--- src/rtl/key_seq_pkg.sv ---
`default_nettype none
// ============================================================================
// Module     : key_seq_pkg
// Description: Shared types and constants for the key slot sequencer.
//              state_t      - sequencer phase (IDLE / LOAD / RUN)
//              MODE_SAT     - refuse key words once every slot is loaded
//              MODE_WRAP    - keep accepting, overwriting from slot 0
// Revision   : 1.0 - initial release
// ============================================================================
package key_seq_pkg;

  typedef enum logic [1:0] {
    IDLE = 2'd0,
    LOAD = 2'd1,
    RUN  = 2'd2
  } state_t;

  localparam int MODE_SAT  = 0;
  localparam int MODE_WRAP = 1;

endpackage
`default_nettype wire

--- src/rtl/key_slot_sequencer_mod_counter.sv ---
`default_nettype none
// ============================================================================
// Module     : mod_counter
// Description: Modulo-MOD up counter with explicit wrap at MOD-1 (no reliance
//              on a power-of-two rollover).
//   clk    in   clock
//   rst_n  in   asynchronous active-low reset
//   en     in   advance the count
//   clr    in   synchronous clear, takes priority over en
//   count  out  current count, W bits
//   tc     out  count is at its terminal value MOD-1
// Revision   : 1.0 - initial release
// ============================================================================
module mod_counter #(
  parameter int MOD = 4,
  parameter int W   = 2
) (
  input  logic         clk,
  input  logic         rst_n,
  input  logic         en,
  input  logic         clr,
  output logic [W-1:0] count,
  output logic         tc
);

  localparam logic [W-1:0] LAST = W'(MOD - 1);

  assign tc = (count == LAST);

  always_ff @(posedge clk or negedge rst_n) begin
    if (!rst_n) begin
      count <= '0;
    end else if (clr) begin
      count <= '0;
    end else if (en) begin
      count <= tc ? '0 : count + 1'b1;
    end
  end

endmodule
`default_nettype wire

--- src/rtl/key_slot_sequencer.sv ---
`default_nettype none
// ============================================================================
// Module     : key_slot_sequencer
// Description: Loads NUM_KEYS key slots during configuration with one-hot
//              write enables, then rotates the active key index on data-block
//              boundaries during the run phase.
//   clk         in   system clock
//   rst_n       in   asynchronous active-low reset
//   key_config  in   1 = configuration phase, 0 = run phase
//   in_valid    in   key word present
//   in_ready    out  slot available (accept = in_valid & in_ready)
//   key_we      out  one-hot slot write enable, same cycle as accept
//   wr_idx      out  next slot to be written
//   keys_loaded out  every slot written since the last LOAD entry
//   blk_done    in   end-of-data-block pulse
//   rd_idx      out  active key slot for the datapath
//   cfg_err     out  sticky: word offered while refused during LOAD
// Revision   : 1.0 - initial release
// ============================================================================
module key_slot_sequencer
  import key_seq_pkg::*;
#(
  parameter  int NUM_KEYS   = 4,
  parameter  int WRAP_MODE  = MODE_SAT,
  parameter  int ROT_PERIOD = 0,
  parameter  int ROT_W      = 8,
  localparam int IDX_W      = $clog2(NUM_KEYS)
) (
  input  logic                clk,
  input  logic                rst_n,
  input  logic                key_config,
  input  logic                in_valid,
  output logic                in_ready,
  output logic [NUM_KEYS-1:0] key_we,
  output logic [IDX_W-1:0]    wr_idx,
  output logic                keys_loaded,
  input  logic                blk_done,
  output logic [IDX_W-1:0]    rd_idx,
  output logic                cfg_err
);

  localparam logic WRAP_EN = (WRAP_MODE == MODE_WRAP);

  state_t state;
  state_t state_next;

  logic accept;
  logic load_entry;
  logic partial_abort;
  logic wr_last;
  logic blk_evt;
  logic rot_hit;
  logic rot_step;
  logic rd_wrap_unused;  // rd_idx wrap indication is not needed here

  // Any entry into LOAD restarts the whole key set; in_ready is derived from
  // the registered state, so no word can be accepted on the entry cycle.
  assign load_entry    = (state != LOAD) && key_config;
  assign partial_abort = (state == LOAD) && !key_config && !keys_loaded;
  assign accept        = in_valid && in_ready;
  assign blk_evt       = (state == RUN) && blk_done;
  assign rot_step      = blk_evt && rot_hit;

  // ---------------- FSM: state register ----------------
  always_ff @(posedge clk or negedge rst_n) begin
    if (!rst_n) state <= IDLE;
    else        state <= state_next;
  end

  // ---------------- FSM: next state ----------------
  always_comb begin
    state_next = state;
    case (state)
      IDLE:    if (key_config) state_next = LOAD;
      LOAD:    if (!key_config) state_next = keys_loaded ? RUN : IDLE;
      RUN:     if (key_config) state_next = LOAD;
      default: state_next = IDLE;
    endcase
  end

  // ---------------- FSM: outputs ----------------
  always_comb begin
    in_ready = 1'b0;
    key_we   = '0;
    if (state == LOAD) begin
      // Gating by key_config means a falling key_config never accepts a word.
      in_ready = key_config && (!keys_loaded || WRAP_EN);
      if (in_valid && in_ready) key_we = NUM_KEYS'(1) << wr_idx;
    end
  end

  // ---------------- slot indices ----------------
  mod_counter #(.MOD(NUM_KEYS), .W(IDX_W)) u_wr_cnt (
    .clk   (clk),
    .rst_n (rst_n),
    .en    (accept),
    .clr   (load_entry || partial_abort),
    .count (wr_idx),
    .tc    (wr_last)
  );

  // Clear has priority over enable, so a LOAD entry coinciding with a
  // rotating blk_done leaves rd_idx at 0.
  mod_counter #(.MOD(NUM_KEYS), .W(IDX_W)) u_rd_cnt (
    .clk   (clk),
    .rst_n (rst_n),
    .en    (rot_step),
    .clr   (load_entry),
    .count (rd_idx),
    .tc    (rd_wrap_unused)
  );

  // ---------------- status flags ----------------
  always_ff @(posedge clk or negedge rst_n) begin
    if (!rst_n) begin
      keys_loaded <= 1'b0;
      cfg_err     <= 1'b0;
    end else if (load_entry) begin
      keys_loaded <= 1'b0;
      cfg_err     <= 1'b0;
    end else begin
      if (accept && wr_last) keys_loaded <= 1'b1;
      if ((state == LOAD) && in_valid && key_config && !in_ready) cfg_err <= 1'b1;
    end
  end

  // ---------------- block counter ----------------
  generate
    if (ROT_PERIOD > 0) begin : g_rot
      localparam logic [ROT_W-1:0] BLK_LAST = ROT_W'(ROT_PERIOD - 1);
      logic [ROT_W-1:0] blk_cnt;

      assign rot_hit = (blk_cnt == BLK_LAST);

      always_ff @(posedge clk or negedge rst_n) begin
        if (!rst_n) begin
          blk_cnt <= '0;
        end else if (load_entry) begin
          blk_cnt <= '0;
        end else if (blk_evt) begin
          blk_cnt <= rot_hit ? '0 : blk_cnt + 1'b1;
        end
      end
    end else begin : g_no_rot
      // No rotation: rd_idx stays on slot 0 for the whole run phase.
      assign rot_hit = 1'b0;
    end
  endgenerate

endmodule
`default_nettype wire

--- config.mk ---
export PLATFORM = asap7
export DESIGN_NAME = key_slot_sequencer
export DESIGN_NICKNAME = d
export VERILOG_FILES = /design/src/rtl/key_seq_pkg.sv /design/src/rtl/key_slot_sequencer_mod_counter.sv /design/src/rtl/key_slot_sequencer.sv
export SDC_FILE = /design/constraint.sdc
export NUM_CORES = 1
export LEC_CHECK = 0
export ABC_AREA = 1
export BUFFER_PORTS_ARGS = -buffer_cell BUFx2_ASAP7_75t_R
export CAP_MARGIN = 20
export CORE_UTILIZATION = 30
export CORNER = TC
export DETAILED_ROUTE_END_ITERATION = 12
export PLACE_DENSITY_LB_ADDON = 0.25
export SLEW_MARGIN = 20
export SYNTH_ARGS = -nofsm -noshare
export SYNTH_HDL_FRONTEND = slang
export SYNTH_SLANG_ARGS = --single-unit
--- constraint.sdc ---
# times in ps, capacitances in fF
create_clock -name clk -period 200 [get_ports clk]
set_input_delay 20 -clock clk [delete_from_list [all_inputs] [get_ports clk]]
set_output_delay 20 -clock clk [all_outputs]
set_load 2 [all_outputs]
==> results.cfg, run 1 <==
[timing]
fin_skew_ps = 1.39
drv_slew = 0
setup_slack_ps = -34.9
finalHoldViolations = 0
maxSlewHeadroom = 0.828
min_period_ps = 235
post-route-period-util = 1.17
fmax_ghz = 4.26
hold_slack_ps = 6.57
worst_slew_pin_slew_ps = 55.0
rsz0062_at_grt = true
finalSetupViolations = 5

[logic_synthesis]
async_flop_share = 1.00
synthXorXnorAreaFrac = 0.0251
synthAdderAreaFrac = 0
synthesis.area_um2 = 6.40
postSynthAreaPerCell_um2 = 0.133
synth_flop_cell = DFFASRHQNx1
syn_inst = 48
synth_seq_cells = 6
yosysWarnings = 1
synth-simple-area-share = 0.292
ys_types = 21
synth_comb_area_leader = simple AND/OR/NAND/NOR gates
synth_compound_area_frac = 0.185
ys_seq_area_frac = 0.355

[setup_path]
r2r-end = u_wr_cnt.count[1]$_DFFE_PN0P_
worstPathArrival_ps = 215
path_max_fanout = 5
crit_buf_inv = 1
worstPathCellList = NAND2x2 > NOR2x2 > NAND3x2 > NOR2x1 > BUFx3
cp_data_required_time_ps = 180
worstSetupPathType = reg2out
reg2regPathDepth = 6
cp_slowest_stage_delay_ps = 73
critPathCaptureType = output port
worst_setup_path_start_kind = register
cpLargestDelayFamily = simple AND/OR/NAND/NOR gates
regToRegSetupSlack_ps = 2
r2r-start = state[1]$_DFFE_PN0P_
slowest_stage = DFFASRHQNx1

[flow_run]
max-cap-violations = 0

[global_routing]
grt_pass1_vias = 482
grt_pass1_wl_um = 178
overflow = 0
grt.total_usage = 0.0332
grt_max_degree = 7

[finish]
final_util = 0.496
diodes = 0
instances_no_fill = 113
area_delta_synth_final_pct = 53.5
nets = 88
drive_above_1_share = 0.519

[placement]
hpwlAfterDp_um = 92.8
gp_congestion = 0.464
numPortBuffers = 12
place_inst = 100

[cts]
cts.htree.levels = 1
cts_tree = done
path_clk_slew_ps = 12
cts.sinks = 6
clkLatencyLatePin_ps = 36
cts_made_buffers = 3
root_buffer = BUFx2
clockBufferDepth = 2

[floorplanning]
rows = 16
fp.dieArea_um2 = 43.8
ios = 16
die_w_um = 6.62
die_h_um = 6.62
coreArea_um2 = 19.8
start_util = 0.323

[worst_hold_path]
min_to = state[1]$_DFFE_PN0P_
whs_path_depth = 2
holdCritPathClass = in2reg
hp-start = key_config

[power_and_ir_drop]
finalPower_uw = 74.9
p_leak_uw = 0.00831
vdd_drop_max_v = 0.00250
p_per_area_mw_per_mm2 = 7620

[routing]
ant_nets = 0
drt-total-wl_um = 121
drcViolationCount = 0
wire_per_inst_um = 1.07
num_vias = 491
firstDrtPassIters = 2
wl_m3_um = 56
drt_iter0_drc = 2
wl_m2_um = 46
wl_m4_um = 6
avgViaCountPerCell = 4.35

[status]
status = finished, violations left
violations = setup timing
-- report_power, final --
part | switching, µW | internal, µW
clock | 12.5 | 15.2
combinational | 13.6 | 10.4
sequential | 0.696 | 22.6
total | 26.8 | 48.1
-- final cells by class --
| type | instances | area (µm²) |
|---|---|---|
| clock buffer | 3 | 0.219 |
| fill | 126 | 10.0 |
| inverter | 10 | 0.467 |
| multi-input combinational | 26 | 3.21 |
| sequential | 6 | 2.27 |
| tap | 32 | 0.933 |
| tie | 8 | 0.350 |
| timing repair buffer | 28 | 2.38 |
-- cell families (layout without fill, tap and decap cells) --
kind of cell / count (synthesis) / count (layout)
flip-flops: 6 / 6
AO/OA/AOI/OAI: 10 / 10
XOR/XNOR: 1 / 1
other: 2 / 8
buffers and inverters: 14 / 41
AND/OR/NAND/NOR: 15 / 15
-- metrics by stage --
stage	cell area (µm²)	TNS (ps)	setup WS (ps)
6_report	9.83	-153	-34.9
5_1_grt	9.83	-193	-42.3
4_1_cts	9.30	-174	-39.6
3_5_place_dp	8.62	-7.51	-4.28
3_3_place_gp	8.62	-10.7	-5.86
2_1_floorplan	6.66	0	7.01
-- registers in the layout (all words and copies together) (netlist names) --
signal / cells
keys_loaded: 1
u_wr_cnt.count: 2
state: 2
cfg_err: 1
-- layout by cell type (no fill, tap or decap) --
cell type and n:
OA21x2 3, AOI211x1 1, AND4x2 1, DFFASRHQNx1 6
OAI21x1 3, INVx1 8, BUFx2 12, BUFx6f 1
TIEHIx1 6, NAND2x2 2, NOR2x1 4, INVx2 2
NAND3x2 1, NAND3x1 2, BUFx3 18, NOR2x2 1
AOI21x1 3, XOR2x2 1, AND3x1 1, TIELOx1 2
NAND2x1 3
-- synthesized netlist by cell type, types with 2 or more instances --
master / n / share of area
NAND2x1: 3 / 0.041
DFFASRHQNx1: 6 / 0.36
AOI21x1: 3 / 0.055
INVx1: 9 / 0.062
OA21x2: 3 / 0.048
NAND2x2: 2 / 0.046
NOR2x1: 4 / 0.055
NAND3x1: 2 / 0.050
OAI21x1: 3 / 0.055
BUFx2: 2 / 0.023
-- routing by layer --
layer	track usage	share of wire
M7	0	0
M6	0	0
M5	0.0371	0.091
M4	0.00686	0.050
M3	0.0561	0.46
M2	0.0661	0.38
-- worst max-delay path by stage --
stage	cells past startpoint	from	to
after floorplan	4	keys_loaded$_DFFE_PN0P_	key_we[0]
after global placement	5	state[1]$_DFFE_PN0P_	key_we[2]
after detailed placement	5	state[1]$_DFFE_PN0P_	key_we[2]
after CTS	5	state[1]$_DFFE_PN0P_	key_we[2]
after global routing	6	state[0]$_DFFE_PN0P_	key_we[0]
final	5	state[1]$_DFFE_PN0P_	key_we[0]
-- repair_timing --
action | in CTS | in global routing
endpoints found under the setup margin | 6 | 8
pin swaps | 3 | 4
endpoints found under the hold margin | 6 | 0
hold buffers | 2 | 0
resized for setup | 4 | 3
setup buffers | 3 | 7
(Power assumes the default switching activity.)
==> run 2: changes to the inputs <==
Settings changed: PLACE_DENSITY set to 0.55, PLACE_DENSITY_LB_ADDON 0.25 to unset.
==> run 2 against run 1 <==
Non-clock buffer count is 3 lower; fmax is 1.3% higher; highest routed layer unchanged; largest cell class unchanged; first-iteration DRC count grew to 5.0 times the previous value; the flow still finishes with violations (setup timing).
==> results.cfg, run 2 (synthesis results as in run 1) <==
[status]
status = finished, violations left
violations = setup timing

[global_routing]
grt_max_degree = 7
grt_pass1_wl_um = 190
grt_pass1_vias = 480
overflow = 0
grt.total_usage = 0.0373

[timing]
finalHoldViolations = 0
hold_slack_ps = 8.54
worst_slew_pin_slew_ps = 55.2
min_period_ps = 232
post-route-period-util = 1.16
setup_slack_ps = -31.9
fin_skew_ps = 1.82
finalSetupViolations = 5
maxSlewHeadroom = 0.827
fmax_ghz = 4.31
drv_slew = 0
finalSetupTns_ps = -139
rsz0062_at_grt = true

[power_and_ir_drop]
p_leak_uw = 0.00806
p_per_area_mw_per_mm2 = 7670
vdd_drop_max_v = 0.00264

[finish]
drive_above_1_share = 0.526
area_delta_synth_final_pct = 52.2
finish.instance_area_um2 = 9.74
largestRegisters = state: 2 flops, u_wr_cnt.count: 2 flops
diodes = 0
final_cell_mix = BUFx3 (14), BUFx2 (12), INVx1 (8), DFFASRHQNx1 (6), TIEHIx1 (6)
nets = 85
fill_cells = 112
final_common_cell = BUFx3

[cts]
cts.htree.levels = 1
cts_tree = done
cts_made_buffers = 3
cts.sinks = 6
path_clk_slew_ps = 12
root_buffer = BUFx2
clockBufferDepth = 2
clkLatencyLatePin_ps = 36

[placement]
numPortBuffers = 12
hpwlAfterDp_um = 101
gp_congestion = 0.462
placedInstanceArea_um2 = 8.79

[setup_path]
reg2regPathDepth = 6
r2r-start = state[1]$_DFFE_PN0P_
cp_data_required_time_ps = 180
critPathCaptureType = output port
r2r-end = u_wr_cnt.count[1]$_DFFE_PN0P_
worstPathCellList = INVx2 > NAND2x2 > NOR2x2 > AND4x2 > BUFx3
regToRegSetupSlack_ps = 9
worst_setup_path_start_kind = register
path_max_fanout = 4
worstPathArrival_ps = 212
slowest_stage = DFFASRHQNx1
worstSetupPathType = reg2out
cp_slowest_stage_delay_ps = 65

[floorplanning]
die_w_um = 6.62
fp.dieArea_um2 = 43.8
die_h_um = 6.62
ios = 16
coreArea_um2 = 19.8
rows = 16
start_util = 0.323

[routing]
wire_per_inst_um = 1.04
drcViolationCount = 0
num_vias = 471
drt_iter0_drc = 10
ant_nets = 0
firstDrtPassIters = 2
drt-total-wl_um = 114
avgViaCountPerCell = 4.28

[flow_run]
max-cap-violations = 0

[worst_hold_path]
holdCritPathClass = in2async
==> run 2: cell count changes in the layout (fill, tap and decap cells not counted), sizes merged <==
cell,before,now
BUF,31,28
==> run 2: per-stage QoR <==
step                power, µW  worst slack (ps)  instances   util
finish                   74.7             -31.9        110  0.491
global route             77.4             -38.7        110  0.491
CTS                      74.5             -31.9        109  0.480
detailed placement       44.7             -2.42        102  0.443
global placement         44.5             -1.02        102  0.443
floorplan                39.3              7.01         54      -
==> run 2: what timing repair did <==
item | in CTS | in global routing
endpoints found under the setup margin | 6 | 8
hold endpoints to repair | 6 | 0
setup buffers | 2 | 1
resized for setup | 6 | 3
hold buffers | 2 | 0
pin swaps | 2 | 5
==> run 2: layer usage <==
| layer | wire (µm) | part of all wire | vias to the layer above | track usage |
|---|---|---|---|---|
| M1 | - | - | 196 | - |
| M2 | 44 | 0.39 | 248 | 0.0740 |
| M3 | 52 | 0.46 | 17 | 0.0644 |
| M4 | 9 | 0.079 | 10 | 0.0108 |
| M5 | 8 | 0.070 | 0 | 0.0371 |
| M6 | 0 | 0 | 0 | 0 |
| M7 | 0 | 0 | - | 0 |
==> run 2: area by class of cell <==
cell class / count / area [µm²] / share of cell area
inverter: 10 / 0.467 / 0.0479
tap: 32 / 0.933 / 0.0958
tie: 8 / 0.350 / 0.0359
sequential: 6 / 2.27 / 0.234
timing repair buffer: 25 / 2.17 / 0.223
clock buffer: 3 / 0.219 / 0.0225
multi-input combinational: 26 / 3.32 / 0.341
==> run 2: worst max-delay path by stage <==
stage	end	slack [ps]	start	cells after the start
detailed placement	key_we[2]	-2	state[1]$_DFFE_PN0P_	5
global route	key_we[2]	-39	state[0]$_DFFE_PN0P_	6
finish	key_we[1]	-32	state[0]$_DFFE_PN0P_	5
floorplan	key_we[0]	7	keys_loaded$_DFFE_PN0P_	4
CTS	key_we[1]	-32	state[0]$_DFFE_PN0P_	5
global placement	key_we[2]	-1	state[1]$_DFFE_PN0P_	5
==> run 2: worst max-delay path: cells and delay by family (launching register included) <==
kind                   cells  cell delay (ps)
AND/OR/NAND/NOR            3               72
flip-flops                 1               65
buffers and inverters      2               38
==> run 2: report_power, final <==
| group | internal (µW) | leakage [µW] | switching (µW) |
|---|---|---|---|
| clock | 15.2 | 0.000205 | 11.9 |
| combinational | 10.5 | 0.00696 | 13.7 |
| sequential | 22.6 | 0.000891 | 0.810 |
==> run 3: changes to the inputs <==
Settings changed: CORE_MARGIN set to 1, CORE_UTILIZATION 30 to 40, HOLD_SLACK_MARGIN set to 8.0, PLACE_DENSITY 0.55 to 0.68.
==> run 3 against run 2 <==
The run still ends with setup timing unresolved; fmax decreased by 1.7%; clock skew decreased by 0.15 ps; sequential power about the same; largest power group unchanged.
==> results.cfg, run 3 (synthesis results as in run 1) <==
[finish]
final_common_cell = BUFx3
diodes = 0
instances_no_fill = 108
fill_cells = 88
largestRegisters = state: 2 flops, u_wr_cnt.count: 2 flops
final_cell_mix = BUFx3 (15), BUFx2 (13), INVx1 (9), DFFASRHQNx1 (6), TIEHIx1 (6)
drive_above_1_share = 0.513
area_delta_synth_final_pct = 51.7
nets = 87

[floorplanning]
coreArea_um2 = 14.9
start_util = 0.430
die_w_um = 6
rows = 14
ios = 16
die_h_um = 6
fp.dieArea_um2 = 36.0

[global_routing]
grt.total_usage = 0.0439
grt_pass1_vias = 495
grt_pass1_wl_um = 193
overflow = 0
grt_max_degree = 7

[power_and_ir_drop]
p_per_area_mw_per_mm2 = 7760
vdd_drop_max_v = 0.00202
p_leak_uw = 0.00815

[status]
violations = setup timing
status = finished, violations left

[timing]
min_period_ps = 236
finalSetupTns_ps = -162
fmax_ghz = 4.24
worst_slew_pin_slew_ps = 53.2
maxSlewHeadroom = 0.834
post-route-period-util = 1.18
finalHoldViolations = 0
rsz0062_at_grt = true
finalSetupViolations = 6
fin_skew_ps = 1.67
drv_slew = 0
setup_slack_ps = -35.8

[routing]
drt-total-wl_um = 113
drt_iter0_drc = 0
wire_per_inst_um = 1.05
drcViolationCount = 0
wl_m4_um = 7
wl_m3_um = 50
firstDrtPassIters = 1
num_vias = 512
wl_m2_um = 45
ant_nets = 0
avgViaCountPerCell = 4.74

[setup_path]
r2r-start = state[0]$_DFFE_PN0P_
cp_data_required_time_ps = 180
worstSetupPathType = reg2out
regToRegSetupSlack_ps = -3
worstPathArrival_ps = 216
path_max_fanout = 4
critPathCaptureType = output port
reg2regPathDepth = 7
r2r-end = u_wr_cnt.count[1]$_DFFE_PN0P_
worst_setup_path_start_kind = register

[cts]
path_clk_slew_ps = 12
cts_made_buffers = 3
clockBufferDepth = 2
clkLatencyLatePin_ps = 35
cts.htree.levels = 1
cts_tree = done
root_buffer = BUFx2
cts.sinks = 6

[placement]
place_inst = 96
numPortBuffers = 12
gp_congestion = 0.473
hpwlAfterDp_um = 93.9
pre_cts_ws_ps = -2.54

[flow_run]
max-cap-violations = 0

[worst_hold_path]
holdCritPathClass = in2async
==> run 3: cell count changes in the layout (fill, tap and decap cells not counted) <==
| cell | change |
|---|---|
| BUFx2 | +1 |
| BUFx3 | +1 |
| INVx1 | +1 |
| INVx2 | -1 |
| NOR2x2 | -1 |
| NOR2x1 | +1 |
==> run 3: critical path: stages (launching register included) <==
cell and delay [ps]:
DFFASRHQNx1 75, NAND2x2 25, NOR2x2 22, NAND3x1 26, INVx1 11, BUFx3 20
==> run 3: worst max path at each step <==
stage                            startpoint         to  slack, ps  depth (start not counted)
finish                 state[1]$_DFFE_PN0P_  key_we[3]        -36                          5
global route           state[1]$_DFFE_PN0P_  key_we[0]        -46                          5
CTS                    state[1]$_DFFE_PN0P_  key_we[2]        -36                          5
detailed placement     state[1]$_DFFE_PN0P_  key_we[2]         -3                          5
global placement       state[1]$_DFFE_PN0P_  key_we[2]         -2                          5
floorplan           keys_loaded$_DFFE_PN0P_  key_we[0]          7                          4
==> run 3: timing repair <==
action	4_1_cts	5_1_grt
setup endpoints to repair	6	8
setup buffers	4	3
resized for setup	6	1
pin swaps	4	0
hold buffers	3	0
hold endpoints to repair	7	0
==> run 3: where the power goes <==
part	leakage, µW	switching (µW)	total, µW	internal, µW
Clock	0.000205	11.8	27.0	15.2
Sequential	0.000891	0.790	23.4	22.6
Combinational	0.00705	13.8	25.0	11.2
==> run 3: per-layer routing <==
layer,track usage,vias up,part of all wire
M2,0.0876,274,0.40
M7,0,-,0
M4,0.0157,12,0.062
M5,0.0372,0,0.080
M3,0.0777,26,0.44
M1,-,200,-
M6,0,0,0
==> run 3: final cells by class <==
type | count | area, µm² | area share
inverter | 10 | 0.452 | 0.0465
sequential | 6 | 2.27 | 0.234
tie | 8 | 0.350 | 0.0360
clock buffer | 3 | 0.219 | 0.0225
timing repair buffer | 27 | 2.33 | 0.240
tap | 28 | 0.816 | 0.0841
multi-input combinational | 26 | 3.27 | 0.336
==> run 3: metrics by stage <==
stage                util  instance area [µm²]  hold WS [ps]  power [µW]
floorplan               -                 6.66         -1.16        39.3
global placement    0.570                 8.50          17.2        43.4
detailed placement  0.570                 8.50          17.3        43.6
CTS                 0.636                 9.48          9.42        74.9
global route        0.652                 9.71          9.19        78.9
finish              0.652                 9.71          9.32        75.4
